File: src/rtl/arm_mc_pkg.sv
// Shared definitions for the multicycle ARM main control FSM:
// state encoding, datapath mux-select encodings and the per-state
// Moore control word.
package arm_mc_pkg;

    // Main FSM states; FETCH must be encoding 0.
    typedef enum logic [3:0] {
        S_FETCH    = 4'd0,
        S_DECODE   = 4'd1,
        S_MEMADR   = 4'd2,
        S_MEMREAD  = 4'd3,
        S_MEMWB    = 4'd4,
        S_MEMWRITE = 4'd5,
        S_EXECR    = 4'd6,
        S_EXECI    = 4'd7,
        S_ALUWB    = 4'd8,
        S_BRANCH   = 4'd9,
        S_FPEXEC   = 4'd10
    } state_e;

    // ALUSrcB encodings
    localparam logic [1:0] SRCB_RD2    = 2'b00;
    localparam logic [1:0] SRCB_EXTIMM = 2'b01;
    localparam logic [1:0] SRCB_FOUR   = 2'b10;

    // ResultSrc encodings
    localparam logic [1:0] RES_ALUOUT  = 2'b00;
    localparam logic [1:0] RES_DATA    = 2'b01;
    localparam logic [1:0] RES_ALU     = 2'b10;

    // AdrSrc encodings
    localparam logic ADR_PC     = 1'b0;
    localparam logic ADR_ALUOUT = 1'b1;

    // ALUSrcA encodings
    localparam logic SRCA_RD1 = 1'b0;
    localparam logic SRCA_PC  = 1'b1;

    // Moore control word driven by the FSM each cycle.
    typedef struct packed {
        logic       irwrite;
        logic       adrsrc;
        logic       alusrca;
        logic [1:0] alusrcb;
        logic [1:0] resultsrc;
        logic       nextpc;
        logic       regw;
        logic       memw;
        logic       branch;
        logic       aluop;
    } ctrl_t;

    // Held while reset is asserted: every strobe low, mux selects at their
    // FETCH values so the PC+4 path is already set up on release.
    localparam ctrl_t CTRL_RESET = '{
        irwrite:   1'b0,
        adrsrc:    ADR_PC,
        alusrca:   SRCA_PC,
        alusrcb:   SRCB_FOUR,
        resultsrc: RES_ALU,
        nextpc:    1'b0,
        regw:      1'b0,
        memw:      1'b0,
        branch:    1'b0,
        aluop:     1'b0
    };

    // Control word for a given state; anything not set here is 0.
    function automatic ctrl_t moore_ctrl(input state_e s);
        ctrl_t c;
        c = '0;
        case (s)
            S_FETCH: begin
                c.irwrite   = 1'b1;
                c.nextpc    = 1'b1;
                c.adrsrc    = ADR_PC;
                c.alusrca   = SRCA_PC;
                c.alusrcb   = SRCB_FOUR;
                c.resultsrc = RES_ALU;
            end
            S_DECODE: begin
                c.alusrca   = SRCA_PC;
                c.alusrcb   = SRCB_FOUR;
                c.resultsrc = RES_ALU;
            end
            S_MEMADR:   c.alusrcb = SRCB_EXTIMM;
            S_MEMREAD:  c.adrsrc  = ADR_ALUOUT;
            S_MEMWB: begin
                c.resultsrc = RES_DATA;
                c.regw      = 1'b1;
            end
            S_MEMWRITE: begin
                c.adrsrc = ADR_ALUOUT;
                c.memw   = 1'b1;
            end
            S_EXECR:    c.aluop = 1'b1;
            S_EXECI: begin
                c.alusrcb = SRCB_EXTIMM;
                c.aluop   = 1'b1;
            end
            S_ALUWB:    c.regw = 1'b1;
            S_BRANCH: begin
                c.alusrcb   = SRCB_EXTIMM;
                c.resultsrc = RES_ALU;
                c.branch    = 1'b1;
            end
            S_FPEXEC:   c.aluop = 1'b1;
            default:    c = '0;
        endcase
        return c;
    endfunction

endpackage

File: src/rtl/fp_wait_timer.sv
// Counts cycles spent waiting on the FPU and flags when the wait budget
// (FP_TIMEOUT cycles) is used up. clr has priority over en.
module fp_wait_timer #(
    parameter int FP_TIMEOUT = 16
) (
    input  logic clk,
    input  logic reset,
    input  logic clr,
    input  logic en,
    output logic expired
);

    logic [7:0] count_q;

    // Wait-cycle counter: zero outside the wait, +1 per waiting cycle.
    always_ff @(posedge clk or negedge reset) begin
        if (!reset) begin
            count_q <= 8'd0;
        end else if (clr) begin
            count_q <= 8'd0;
        end else if (en) begin
            count_q <= count_q + 8'd1;
        end
    end

    // Final permitted wait cycle is the one where the count reads FP_TIMEOUT-1.
    assign expired = en && (count_q == 8'(FP_TIMEOUT - 1));

endmodule

File: src/rtl/arm_mainfsm.sv
// Multicycle main control FSM for the ARM core.
// Optional FPU handshake (FPEXEC state, wait timer, fpu_start, fp_err) is
// built only when ARM_MC_FPU_EN is defined; otherwise FP register forms
// execute through EXECR and fpu_start/fp_err read 0.
module arm_mainfsm
    import arm_mc_pkg::*;
#(
    parameter int FP_TIMEOUT = 16
) (
    input  logic        clk,
    input  logic        reset,
    input  logic [1:0]  Op,
    input  logic [5:0]  Funct,
    input  logic        fp,
    input  logic        fpu_done,
    output logic        IRWrite,
    output logic        AdrSrc,
    output logic        ALUSrcA,
    output logic [1:0]  ALUSrcB,
    output logic [1:0]  ResultSrc,
    output logic        NextPC,
    output logic        RegW,
    output logic        MemW,
    output logic        Branch,
    output logic        ALUOp,
    output logic        fpu_start,
    output logic        fp_err,
    output logic        undef,
    output logic [31:0] instret
);

    state_e      state_q;
    state_e      state_d;
    ctrl_t       ctrl_q;
    logic [31:0] instret_q;
    logic        retire;
    logic        unused_ok;

`ifdef ARM_MC_FPU_EN
    logic timer_expired;
    logic fp_timeout;
    logic fpu_start_q;
    logic fp_err_q;

    fp_wait_timer #(
        .FP_TIMEOUT (FP_TIMEOUT)
    ) u_fp_wait_timer (
        .clk     (clk),
        .reset   (reset),
        .clr     (state_q != S_FPEXEC),
        .en      (state_q == S_FPEXEC),
        .expired (timer_expired)
    );

    // A done pulse in the last wait cycle still counts as completion.
    assign fp_timeout = (state_q == S_FPEXEC) && !fpu_done && timer_expired;
    assign unused_ok  = ^Funct[4:1];
`else
    assign unused_ok  = ^{Funct[4:1], fp, fpu_done, 8'(FP_TIMEOUT)};
`endif

    // Instructions that complete normally all pass through one of these.
    assign retire = (state_q == S_MEMWB) || (state_q == S_MEMWRITE) ||
                    (state_q == S_ALUWB) || (state_q == S_BRANCH);

    // Next-state logic. FETCH only advances once its strobes have actually
    // been driven, so the cycle after reset release is a full FETCH.
    always_comb begin
        state_d = state_q;
        case (state_q)
            S_FETCH:    state_d = ctrl_q.irwrite ? S_DECODE : S_FETCH;
            S_DECODE: begin
                case (Op)
                    2'b00: begin
                        if (Funct[5]) begin
                            state_d = S_EXECI;
                        end else begin
`ifdef ARM_MC_FPU_EN
                            state_d = fp ? S_FPEXEC : S_EXECR;
`else
                            state_d = S_EXECR;
`endif
                        end
                    end
                    2'b01:   state_d = S_MEMADR;
                    2'b10:   state_d = S_BRANCH;
                    default: state_d = S_FETCH;
                endcase
            end
            S_MEMADR:   state_d = Funct[0] ? S_MEMREAD : S_MEMWRITE;
            S_MEMREAD:  state_d = S_MEMWB;
            S_EXECR:    state_d = S_ALUWB;
            S_EXECI:    state_d = S_ALUWB;
            S_MEMWB:    state_d = S_FETCH;
            S_MEMWRITE: state_d = S_FETCH;
            S_ALUWB:    state_d = S_FETCH;
            S_BRANCH:   state_d = S_FETCH;
`ifdef ARM_MC_FPU_EN
            S_FPEXEC: begin
                if (fpu_done) begin
                    state_d = S_ALUWB;
                end else if (timer_expired) begin
                    state_d = S_FETCH;
                end
            end
`endif
            default:    state_d = S_FETCH;
        endcase
    end

    // State, registered Moore outputs, retire counter and FPU flags.
    always_ff @(posedge clk or negedge reset) begin
        if (!reset) begin
            state_q     <= S_FETCH;
            ctrl_q      <= CTRL_RESET;
            instret_q   <= 32'd0;
`ifdef ARM_MC_FPU_EN
            fpu_start_q <= 1'b0;
            fp_err_q    <= 1'b0;
`endif
        end else begin
            state_q <= state_d;
            ctrl_q  <= moore_ctrl(state_d);
            if (retire) begin
                instret_q <= instret_q + 32'd1;
            end
`ifdef ARM_MC_FPU_EN
            fpu_start_q <= (state_q == S_DECODE) && (state_d == S_FPEXEC);
            if (fp_timeout) begin
                fp_err_q <= 1'b1;
            end
`endif
        end
    end

    assign IRWrite   = ctrl_q.irwrite;
    assign AdrSrc    = ctrl_q.adrsrc;
    assign ALUSrcA   = ctrl_q.alusrca;
    assign ALUSrcB   = ctrl_q.alusrcb;
    assign ResultSrc = ctrl_q.resultsrc;
    assign NextPC    = ctrl_q.nextpc;
    assign RegW      = ctrl_q.regw;
    assign MemW      = ctrl_q.memw;
    assign Branch    = ctrl_q.branch;
    assign ALUOp     = ctrl_q.aluop;
    assign instret   = instret_q;

    // Op only holds the decoded instruction during DECODE, so this is Mealy.
    assign undef     = (state_q == S_DECODE) && (Op == 2'b11);

`ifdef ARM_MC_FPU_EN
    assign fpu_start = fpu_start_q;
    assign fp_err    = fp_err_q;
`else
    assign fpu_start = 1'b0;
    assign fp_err    = 1'b0;
`endif

endmodule

File: config.mk
export PLATFORM = asap7
export DESIGN_NAME = arm_mainfsm
export DESIGN_NICKNAME = d
export VERILOG_FILES = /design/src/rtl/arm_mc_pkg.sv /design/src/rtl/fp_wait_timer.sv /design/src/rtl/arm_mainfsm.sv
export SDC_FILE = /design/constraint.sdc
export NUM_CORES = 1
export LEC_CHECK = 0
export BUFFER_PORTS_ARGS = -buffer_cell BUFx2_ASAP7_75t_R
export CAP_MARGIN = 10
export CORE_ASPECT_RATIO = 0.8
export CORE_UTILIZATION = 51
export CORNER = BC
export CTS_BUF_LIST = BUFx2_ASAP7_75t_R BUFx4_ASAP7_75t_R BUFx8_ASAP7_75t_R
export DETAILED_ROUTE_END_ITERATION = 7
export PLACE_DENSITY = 0.8
export SYNTH_ARGS = -nofsm -noshare
export SYNTH_HDL_FRONTEND = slang
export SYNTH_SLANG_ARGS = --single-unit
File: constraint.sdc
# times in ps, capacitances in fF
create_clock -name clk -period 210 [get_ports clk]
set_input_delay 10.5 -clock clk [delete_from_list [all_inputs] [get_ports clk]]
set_output_delay 10.5 -clock clk [all_outputs]
set_load 0.5 [all_outputs]
Word level (Yosys, flattened, before mapping)

Cells that the tools add are included.

Register bits: 47
Input bits: 12
Output and inout bits: 47
Logic and storage cells: 62

Add/subtract/negate cells: 1
Equal/unequal tests: 22
Mux-type cells: 14
Reduce and logical (&&, ||, !) cells: 14

Operators with widths:

| kind                                          | number |
|---|---|
| adder 32 x 1 -> 32 bit, second input constant | 1 |
| == test 4 x 3 -> 1 bit, second input constant | 8 |
| == test 4 bit, second input constant          | 5 |
| one-hot mux 4 bit (5 select lines)            | 1 |
| == test 4 x 2 -> 1 bit, second input constant | 4 |
| one-hot mux 4 bit (3 select lines)            | 1 |
| two-way mux 1 bit                             | 9 |
| OR reduction 3 bit                            | 3 |
| == test 4 x 1 -> 1 bit, second input constant | 2 |
| logical NOT 4 bit                             | 2 |
| one-hot mux 2 bit (2 select lines)            | 2 |
| OR reduction 2 bit                            | 4 |
| == test 2 bit, second input constant          | 2 |
| logical OR 1 bit                              | 3 |
| two-way mux 3 bit                             | 1 |
| == test 2 x 1 -> 1 bit, second input constant | 1 |
| logical NOT 2 bit                             | 1 |
| logical AND 1 bit                             | 1 |

Longest topological paths before layout

Gate-level depths: netlist of run 1.

Depth in word-level cells: 6
Gate-level depth with buffers: 6
Depth with buffers taken out: 4

Worst setup path after synthesis of run 1

No wires, ideal clock.

Path kind: reg2reg
Start: register instret_q[10] (netlist: instret[10])
End: register instret_q[29] (netlist: instret[29])
Library setup time: 15.2 ps
Arrival: 187.4 ps
Required time: 194.8 ps
Path slack: 7.4 ps
Stages on the path, launching flop included: 6
Buffers on the path: 1
Clock period less this slack: 202.6 ps
Cells stage by stage: DFFASRHQNx1 OR3x1 OR5x2 BUFx6f OR5x1 XNOR2x1

Word-level cells in the longest chain between the ends: 1

RTL lines:

| what                   | line               | RTL |
|---|---|---|
| start, declared        | arm_mainfsm.sv:35  | `logic [31:0] instret_q;` |
| start signal, assigned | arm_mainfsm.sv:125 | `instret_q <= instret_q + 32'd1;` |
| adder 32 x 1 -> 32 bit | arm_mainfsm.sv:125 |  |

No other way between the ends.
A chain may end at the register's enable or synchronous reset.

Worst setup path after layout of run 1

Start: register instret_q[11] (netlist: instret[11])
End: register instret_q[24] (netlist: instret[24])

The elaborated chain is that of the path after synthesis.

==> results of run 1 <==
## state kept, by name, summed over array words and instances, names as in the netlist
name       cells
ALUOp          1
ALUSrcA        1
ALUSrcB        1
AdrSrc         1
Branch         1
MemW           1
NextPC         1
RegW           1
ResultSrc      2
instret       32
state_q        4
## worst register-to-register path: cells and delay by family, from the launching register on
| family | cells | stage delay, ps |
|---|---|---|
| and+or+nand+nor | 3 | 112 |
| DFF | 1 | 47 |
| buffers and inverters | 1 | 26 |
| xor gates and xnor gates | 1 | 10 |
## synthesized netlist by cell type (2+ instances only)
cell type | number | area [µm²]
NOR2x1 | 9 | 0.787
OR3x1 | 14 | 1.22
XNOR2x2 | 18 | 2.89
DFFASRHQNx1 | 46 | 17.4
OR5x1 | 8 | 0.933
AO21x1 | 6 | 0.525
NAND2x1 | 2 | 0.175
BUFx6f | 2 | 0.292
XNOR2x1 | 9 | 1.57
AND3x1 | 3 | 0.262
OAI21x1 | 4 | 0.467
OR2x2 | 7 | 0.612
OR4x1 | 14 | 1.43
OA21x2 | 3 | 0.306
BUFx2 | 6 | 0.437
AND2x2 | 8 | 0.700
INVx1 | 49 | 2.14
## worst max path at each step
stage,endpoint,slack [ps]
after floorplan,instret[29],7
after global placement,instret[25],10
after detailed placement,instret[25],9
after CTS,instret[25],4
after global routing,instret[19],-0.5
final,instret[24],2
## what timing repair did
| action | 4_1_cts | 5_1_grt |
|---|---|---|
| setup endpoints to repair | 0 | 1 |
| setup buffers | 0 | 3 |
| hold buffers | 10 | 0 |
| endpoints found under the hold margin | 23 | 0 |
## metal layers
metal | routed length, µm | GRT usage [%] | share of wire, % | up-vias
M3 | 274 | 13.4 | 48 | 139
M5 | 25 | 2.57 | 4.4 | 0
M1 | - | - | - | 873
M4 | 58 | 2.96 | 10 | 34
M6 | 0 | 0 | 0 | 0
M7 | 0 | 0 | 0 | -
M2 | 213 | 16.5 | 37 | 1238
## where the power goes
part           internal, µW  switching [µW]
logic                   222             184
clock network          44.5            98.9
registers               307            35.7
## per-stage QoR
| stage | cell area (µm²) | power, µW | setup WS [ps] | hold slack, ps | instances |
|---|---|---|---|---|---|
| floorplan | 35.2 | 616 | 7.38 | -15.3 | 264 |
| global placement | 41.1 | 748 | 10.4 | 19.3 | 375 |
| detailed placement | 41.1 | 753 | 9.42 | 19.2 | 375 |
| CTS | 42.4 | 896 | 4.23 | 0.455 | 392 |
| global route | 42.6 | 928 | -0.531 | 0.130 | 395 |
| finish | 42.6 | 893 | 2.24 | 1.48 | 395 |
## area by class of cell
| class | instances | area [µm²] | area share (%) |
|---|---|---|---|
| multi-input cells | 112 | 12.7 | 29.9 |
| inverters | 50 | 2.20 | 5.17 |
| well taps | 52 | 1.52 | 3.56 |
| flip-flops and latches | 46 | 17.4 | 40.9 |
| repair buffers | 80 | 6.12 | 14.4 |
| clock buffers | 7 | 0.510 | 1.20 |
| tie cells | 48 | 2.10 | 4.93 |
## cell families after synthesis
group / count (synthesis)
XOR/XNOR: 27
buffers and inverters: 58
AO/OA/AOI/OAI: 15
flip-flops: 46
other: 2
AND/OR/NAND/NOR: 70
==> out/results.tsv, run 1 <==
stage	metric	value	unit
setup_path	cp.arrival	234	ps
final_layout	area_growth	28.4	%
synth	ys_async_sr_fraction	100	%
clock_tree	numClockSinks	46	
place	io_buffers	50	
floorplan	core_area	62.9	µm²
hold_path	hold_path_end	state_q[2]	
setup_path	path_buf_inv	1	
final_layout	layout.nets	355	
sta	clock_skew	4.48	ps
routing	routed_wl	572	µm
sta	fmax	4810	MHz
place	dp_hpwl	447	µm
setup_path	regToRegStartpoint	instret[11]	
global_route	grt.total_usage	7.18	%
sta	setup-tns-final	0	ps
final_layout	drive_gt1_share	37.9	%
setup_path	crit_start	instret[11]	
synth	postSynthRegisterBits	46	
routing	drt_iter0_markers	104	
global_route	gr-total-overflow	0	
setup_path	max_stage_delay	56	ps
setup_path	critPathSlowestCell	OR5x2	
clock_tree	numCtsBuffers	5	
final_layout	final_common_cell	BUFx2	
synth	yosysSeqAreaShare	52.5	%
synth	yosys.area_share.simple	20.2	%
synth	yosysWarnings	1	
synth	synth_comb_area_leader	simple AND/OR/NAND/NOR gates	
routing	first_pass_iters	3	
final_layout	antennaDiodeCount	0	
setup_path	crit_cells	5	
hold_path	hold_path.class	in2reg	
sta	tightest_slew	66.7	ps
pwr	power_leakage	0.0217	µW
floorplan	dieArea	102	µm²
hold_path	min_from	Funct[0]	
routing	viasPerCell	5.78	
setup_path	crit_path_end_kind	flop	
clock_tree	ctsResizeCount	0	
hold_path	holdPathStages	4	
synth	synth_flop_cell	DFFASRHQNx1	
sta	final_hold_viol_count	0	
setup_path	rr_worst_depth	5	
sta	period_share	98.9	%
synth	syn-cell-area	33.2	µm²
routing	vias	2284	
routing	ant_nets	0	
synth	yosysUniqueCellTypes	27	
sta	fin_crit	208	ps
setup_path	critPathLaunchType	flop	
synth	syn_area_per_cell	0.152	µm²
global_route	grt_max_degree	30	
status	status	completed	
floorplan	fp.dieH	9.21	µm
synth	synthAdderAreaFrac	0	%
setup_path	worstPathRequired	236	ps
routing	drc	0	
synth	synthXorXnorAreaFrac	13.4	%
clock_tree	cts_tree	built	
pwr	p_per_area	20900	nW/µm²
setup_path	rr_endpoint	instret[24]	
synth	syn_inst	218	
job	cap_violations	0	
floorplan	rows	26	
place	gp_congestion	0.526	
setup_path	critPathMaxFanout	14	
sta	slew_headroom	79.2	%
final_layout	layout_common_cells	67 x BUFx2, 49 x INVx1, 46 x DFFASRHQNx1, 46 x TIEHIx1, 20 x BUFx3	
setup_path	reg2reg_slack	2	ps
setup_path	path_delay_family	simple AND/OR/NAND/NOR gates	
setup_path	critical_path_class	reg2reg	
clock_tree	clk_latency	40	ps
floorplan	io_pins	59	
pwr	ir_worst_vdd	6630	µV
sta	report.final.slew_viol_count	0	
clock_tree	cts-root-buf	BUFx2	
global_route	grt_pass1_wl	954	µm
floorplan	initial_core_util	52.7	%
final_layout	post-route-util	67.7	%
clock_tree	path_clk_slew	28	ps
synth	synth_compound_area_share	4.70	%
clock_tree	h-tree-depth	2	
global_route	grt_pass1_vias	2196	
final_layout	fillCellCount	358	
sta	finalSetupViolations	0	
clock_tree	clockBufferDepth	2	
floorplan	die_x	11.0	µm
routing	routedWlPerCell	1.45	µm
setup_path	path_cells	OR3x1 -> OR5x2 -> BUFx3 -> OR4x1 -> XNOR2x1	
(Power assumes the default switching activity.)
==> run 2: changes to the inputs <==
--- a/config.mk
+++ b/config.mk
@@ -13,6 +13,7 @@
 export CTS_BUF_LIST = BUFx2_ASAP7_75t_R BUFx4_ASAP7_75t_R BUFx8_ASAP7_75t_R
 export DETAILED_ROUTE_END_ITERATION = 7
 export PLACE_DENSITY = 0.8
+export SETUP_SLACK_MARGIN = 40.0
 export SYNTH_ARGS = -nofsm -noshare
 export SYNTH_HDL_FRONTEND = slang
 export SYNTH_SLANG_ARGS = --single-unit
==> out/results.tsv, run 2 (synthesis gave the netlist of run 1 again) <==
stage	metric	value	unit	change
status	status	completed		unchanged
job	cap_violations	0		unchanged
global_route	grt_busiest_layer	M2		unchanged
sta	finalSetupViolations	0		unchanged
routing	first_pass_iters	3		unchanged
global_route	grt_max_degree	28		was 30
floorplan	io_pins	59		unchanged
final_layout	area_growth	34.9	%	was 28.4%
sta	clock_skew	4.65	ps	was 4.48 ps
routing	drc	0		unchanged
setup_path	path_buf_inv	1		unchanged
sta	tightest_slew	92.9	ps	was 66.7 ps
final_layout	instances_no_fill	412		was 395
global_route	gr-total-overflow	0		unchanged
floorplan	die_x	11.0	µm	unchanged
final_layout	final_common_cell	BUFx2		unchanged
routing	drt_iter0_markers	43		was 104
global_route	grt.total_usage	8.15	%	was 7.18%
final_layout	layout_common_cells	67 x BUFx2, 48 x INVx1, 46 x DFFASRHQNx1, 46 x TIEHIx1, 26 x BUFx3		was 67 x BUFx2, 49 x INVx1, 46 x DFFASRHQNx1, 46 x TIEHIx1, 20 x BUFx3
hold_path	hold_path.class	in2reg		unchanged
global_route	grt_util_m2	18.5	%	was 16.5%
clock_tree	cts_tree	built		unchanged
sta	fmax	5020	MHz	was 4810 MHz
sta	final_hold_viol_count	0		unchanged
setup_path	path_delay_family	simple AND/OR/NAND/NOR gates		unchanged
pwr	ir_worst_vdd	6900	µV	was 6630 µV
place	io_buffers	50		unchanged
clock_tree	h-tree-depth	2		unchanged
pwr	power_leakage	0.0252	µW	was 0.0217 µW
floorplan	rows	26		unchanged
sta	period_share	95.0	%	was 98.9%
setup_path	critPathLaunchType	flop		unchanged
routing	viasPerCell	5.97		was 5.78
setup_path	path_cells	BUFx3 -> OR4x1 -> OR5x2 -> OR3x1 -> XNOR2x2		was OR3x1 -> OR5x2 -> BUFx3 -> OR4x1 -> XNOR2x1
final_layout	antennaDiodeCount	0		unchanged
place	placed_cells	374		was 375
global_route	grt_util_m3	16.1	%	was 13.4%
final_layout	layout.nets	371		was 355
place	dp_hpwl	450	µm	was 447 µm
routing	vias	2458		was 2284
setup_path	critical_path_class	reg2reg		unchanged
clock_tree	clockBufferDepth	2		unchanged
final_layout	largest_reg_flops	32		unchanged
final_layout	fillCellCount	331		was 358
setup_path	worstPathRequired	237	ps	was 236 ps
global_route	grt_pass1_wl	1070	µm	was 954 µm
global_route	grt_pass1_vias	2263		was 2196
sta	holdWs	4.24	ps	was 1.48 ps
routing	routed_wl	646	µm	was 572 µm
clock_tree	cts-root-buf	BUFx2		unchanged
setup_path	critPathMaxFanout	7		was 14
sta	slew_headroom	71.0	%	was 79.2%
floorplan	initial_core_util	52.7	%	unchanged
setup_path	cp.arrival	227	ps	was 234 ps
routing	routedWlPerCell	1.57	µm	was 1.45 µm
setup_path	max_stage_delay	50	ps	was 56 ps
sta	report.final.slew_viol_count	0		unchanged
sta	rsz0062_at_grt	true		
routing	ant_nets	0		unchanged
place	gp_congestion	0.525		was 0.526
floorplan	fp.dieH	9.21	µm	unchanged
clock_tree	numCtsBuffers	5		unchanged
floorplan	dieArea	102	µm²	unchanged
sta	fin_crit	199	ps	was 208 ps
setup_path	crit_path_end_kind	flop		unchanged
final_layout	fin_area	44.8	µm²	was 42.6 µm²
pwr	p_per_area	21200	nW/µm²	was 20900 nW/µm²
setup_path	critPathSlowestCell	DFFASRHQNx1		was OR5x2
final_layout	drive_gt1_share	41.7	%	was 37.9%
place	place_area	41.1	µm²	about the same
global_route	m4_usage	2.49	%	was 2.96%
clock_tree	clk_latency	41	ps	was 40 ps
final_layout	post-route-util	71.1	%	was 67.7%
floorplan	core_area	62.9	µm²	unchanged
clock_tree	numClockSinks	46		unchanged
clock_tree	path_clk_slew	29	ps	was 28 ps
sta	setup-tns-final	0	ps	unchanged
## run 2: changes by cell type in the layout (fill, tap and decap cells not counted)
| cell | before | now |
|---|---|---|
| BUFx3 | 20 | 26 |
| BUFx6f | 0 | 8 |
| BUFx8 | 0 | 1 |
| INVx1 | 49 | 48 |
| INVx2 | 1 | 3 |
| NOR2x1 | 9 | 8 |
| NOR2x2 | 0 | 1 |
| OR5x1 | 8 | 7 |
| OR5x2 | 1 | 3 |
## run 2: worst paths after layout
check,start,end,slack [ps],cells past startpoint
min reg2reg,instret[27],instret[27],46,2
min in group asynchronous,reset,ALUSrcA,11,5
max,instret[3],instret[15],11,5
max reg2reg,instret[3],instret[15],11,5
min,Op[1],Branch,4,4
max in group asynchronous,reset,instret[12],155,5
## run 2: power breakdown
part	internal [µW]	switching [µW]
Clock	61.5	103
Combinational	245	198
Sequential	307	32.5
## run 2: repair_timing
item,CTS,global route
gates resized for setup,8,3
setup buffers,11,6
hold endpoints to repair,36,0
hold buffers,12,0
cloned,1,0
setup endpoints to repair,30,30
pin swaps,17,18
## run 2: layer usage
layer  wire length [µm]  share of wire (%)
M2                  220                 34
M3                  318                 49
M4                   76                 12
M5                   31                4.8
M6                    0                  0
M7                    0                  0
## run 2: per-stage QoR
stage	setup slack, ps	power (µW)
after floorplan	11.5	616
after global placement	11.7	737
after detailed placement	10.3	742
after CTS	10.5	944
after global routing	6.67	982
final	10.6	947
## run 2: area by class of cell
| class | count | area, µm² | area share, % |
|---|---|---|---|
| inverters | 50 | 2.22 | 4.95 |
| flip-flops and latches | 46 | 17.4 | 39.0 |
| clock inverters | 1 | 0.0583 | 0.130 |
| multi-input cells | 113 | 12.9 | 28.9 |
| tie cells | 48 | 2.10 | 4.69 |
| well taps | 52 | 1.52 | 3.39 |
| clock buffers | 7 | 0.612 | 1.37 |
| repair buffers | 95 | 7.89 | 17.6 |
## run 2: tightest hold or removal path, cell delays in order
cell and delay (ps):
BUFx2 11, BUFx2 16, INVx1 10, NOR2x1 11
==> run 3: changes to the inputs <==
--- a/config.mk
+++ b/config.mk
@@ -12,7 +12,7 @@
 export CORNER = BC
 export CTS_BUF_LIST = BUFx2_ASAP7_75t_R BUFx4_ASAP7_75t_R BUFx8_ASAP7_75t_R
 export DETAILED_ROUTE_END_ITERATION = 7
-export PLACE_DENSITY = 0.8
+export PLACE_DENSITY = 0.88
 export SETUP_SLACK_MARGIN = 40.0
 export SYNTH_ARGS = -nofsm -noshare
 export SYNTH_HDL_FRONTEND = slang
==> out/results.tsv, run 3 (synthesis gave the netlist of run 1 again) <==
stage	metric	value	unit	change
status	status	completed		unchanged
setup_path	critPathMaxFanout	5		was 7
setup_path	critPathLaunchType	flop		unchanged
final_layout	layout.nets	373		was 371
setup_path	critPathSlowestCell	DFFASRHQNx1		unchanged
final_layout	antennaDiodeCount	0		unchanged
clock_tree	clockBufferDepth	2		unchanged
routing	routed_wl	692	µm	was 646 µm
floorplan	core_area	62.9	µm²	unchanged
clock_tree	numClockSinks	46		unchanged
clock_tree	cts_tree	built		unchanged
sta	slew_headroom	58.9	%	was 71.0%
pwr	p_per_area	21500	nW/µm²	was 21200 nW/µm²
place	io_buffers	50		unchanged
pwr	power_leakage	0.0251	µW	was 0.0252 µW
job	cap_violations	0		unchanged
pwr	ir_worst_vdd	8340	µV	was 6900 µV
sta	setup-tns-final	0	ps	unchanged
setup_path	critical_path_class	reg2reg		unchanged
routing	ant_nets	0		unchanged
routing	first_pass_iters	3		unchanged
sta	final_hold_viol_count	0		unchanged
sta	fmax	4940	MHz	was 5020 MHz
routing	vias	2475		was 2458
setup_path	crit_start	instret[4]		was instret[3]
clock_tree	path_clk_slew	28	ps	was 29 ps
floorplan	fp.dieH	9.21	µm	unchanged
setup_path	regToRegStartpoint	instret[4]		was instret[3]
final_layout	drive_gt1_share	41.7	%	unchanged
global_route	grt_pass1_wl	1080	µm	was 1070 µm
place	dp_hpwl	460	µm	was 450 µm
hold_path	hold_path.class	in2async		was in2reg
global_route	gr-total-overflow	0		unchanged
setup_path	crit_path_end_kind	flop		unchanged
place	gp_congestion	0.547		was 0.525
sta	rsz0062_at_grt	true		unchanged
sta	tightest_slew	132	ps	was 92.9 ps
clock_tree	clk_latency	40	ps	was 41 ps
final_layout	area_growth	34.9	%	unchanged
floorplan	io_pins	59		unchanged
routing	viasPerCell	6.01		was 5.97
sta	report.final.slew_viol_count	0		unchanged
floorplan	dieArea	102	µm²	unchanged
setup_path	cp.arrival	230	ps	was 227 ps
clock_tree	cts-root-buf	BUFx2		unchanged
setup_path	path_delay_family	simple AND/OR/NAND/NOR gates		unchanged
setup_path	worstPathRequired	237	ps	about the same
clock_tree	h-tree-depth	2		unchanged
floorplan	die_x	11.0	µm	unchanged
place	place_ws	4.90	ps	was 10.3 ps
clock_tree	numCtsBuffers	5		unchanged
routing	routedWlPerCell	1.68	µm	was 1.57 µm
sta	clock_skew	3.98	ps	was 4.65 ps
floorplan	rows	26		unchanged
routing	drc	0		unchanged
sta	holdWs	1.42	ps	was 4.24 ps
routing	drt_iter0_markers	28		was 43
final_layout	largest_reg_flops	32		unchanged
final_layout	final_common_cell	BUFx2		unchanged
sta	period_share	96.4	%	was 95.0%
sta	setup_ws	7.53	ps	was 10.6 ps
sta	finalSetupViolations	0		unchanged
global_route	grt_pass1_vias	2330		was 2263
global_route	grt.total_usage	8.25	%	was 8.15%
global_route	grt_max_degree	35		was 28
setup_path	path_cells	OR4x1 -> OR4x2 -> BUFx6f -> OR5x1 -> XNOR2x2		was BUFx3 -> OR4x1 -> OR5x2 -> OR3x1 -> XNOR2x2
final_layout	layout_common_cells	66 x BUFx2, 48 x INVx1, 46 x DFFASRHQNx1, 46 x TIEHIx1, 29 x BUFx3		was 67 x BUFx2, 48 x INVx1, 46 x DFFASRHQNx1, 46 x TIEHIx1, 26 x BUFx3
sta	fin_crit	202	ps	was 199 ps
setup_path	max_stage_delay	55	ps	was 50 ps
floorplan	initial_core_util	52.7	%	unchanged
setup_path	path_buf_inv	1		unchanged
## run 3: worst reg2reg max path: stages (launching register included)
cell         delay, ps
DFFASRHQNx1         55
OR4x1               29
OR4x2               38
BUFx6f              18
OR5x1               28
XNOR2x2             22
## run 3: path summary, 6_finish.rpt
path,endpoint,slack (ps),depth (start not counted)
worst max-delay path,instret[25],8,5
worst min-delay path,ResultSrc[0],1,3
worst max register to register,instret[25],8,5
worst min register to register,instret[30],46,2
max in group asynchronous,RegW,135,4
min in group clk,Branch,6,4
## run 3: per-stage QoR
step / total power (µW) / utilization [%] / instance area (µm²) / instances
floorplan: 616 / - / 35.3 / 264
global placement: 732 / 65.0 / 40.9 / 372
detailed placement: 741 / 65.0 / 40.9 / 372
CTS: 944 / 70.6 / 44.4 / 410
global route: 993 / 71.1 / 44.8 / 412
finish: 964 / 71.1 / 44.8 / 412
## run 3: power by group
part	total (µW)	leakage, µW	switching [µW]	internal, µW
sequential	343	0.00477	36.5	307
combinational	468	0.0200	210	258
clock	152	0.000370	98.4	53.9
## run 3: layout make-up
type / instances / area, µm²
Clock buffer: 6 / 0.539
Fill cell: 287 / 18.2
Inverter: 50 / 2.22
Multi-Input combinational cell: 113 / 13.0
Sequential cell: 46 / 17.4
Tap cell: 52 / 1.52
Tie cell: 48 / 2.10
Timing Repair Buffer: 97 / 7.98
## run 3: routing by layer
metal | share of wire, % | wire length, µm | up-vias | global-route usage (%)
M7 | 0 | 0 | - | 0
M6 | 0 | 0 | 0 | 0
M1 | - | - | 915 | -
M5 | 4.8 | 33 | 0 | 3.15
M4 | 13 | 92 | 45 | 2.88
M3 | 50 | 343 | 202 | 16.1
M2 | 32 | 223 | 1313 | 18.4
## run 3: repair_timing
| action | 4_1_cts | 5_1_grt |
|---|---|---|
| hold buffers | 11 | 0 |
| setup buffers | 20 | 2 |
| pin swaps | 27 | 13 |
| resized for setup | 9 | 3 |
| hold endpoints to repair | 37 | 0 |
| setup endpoints to repair | 30 | 33 |
| gates cloned | 1 | 0 |
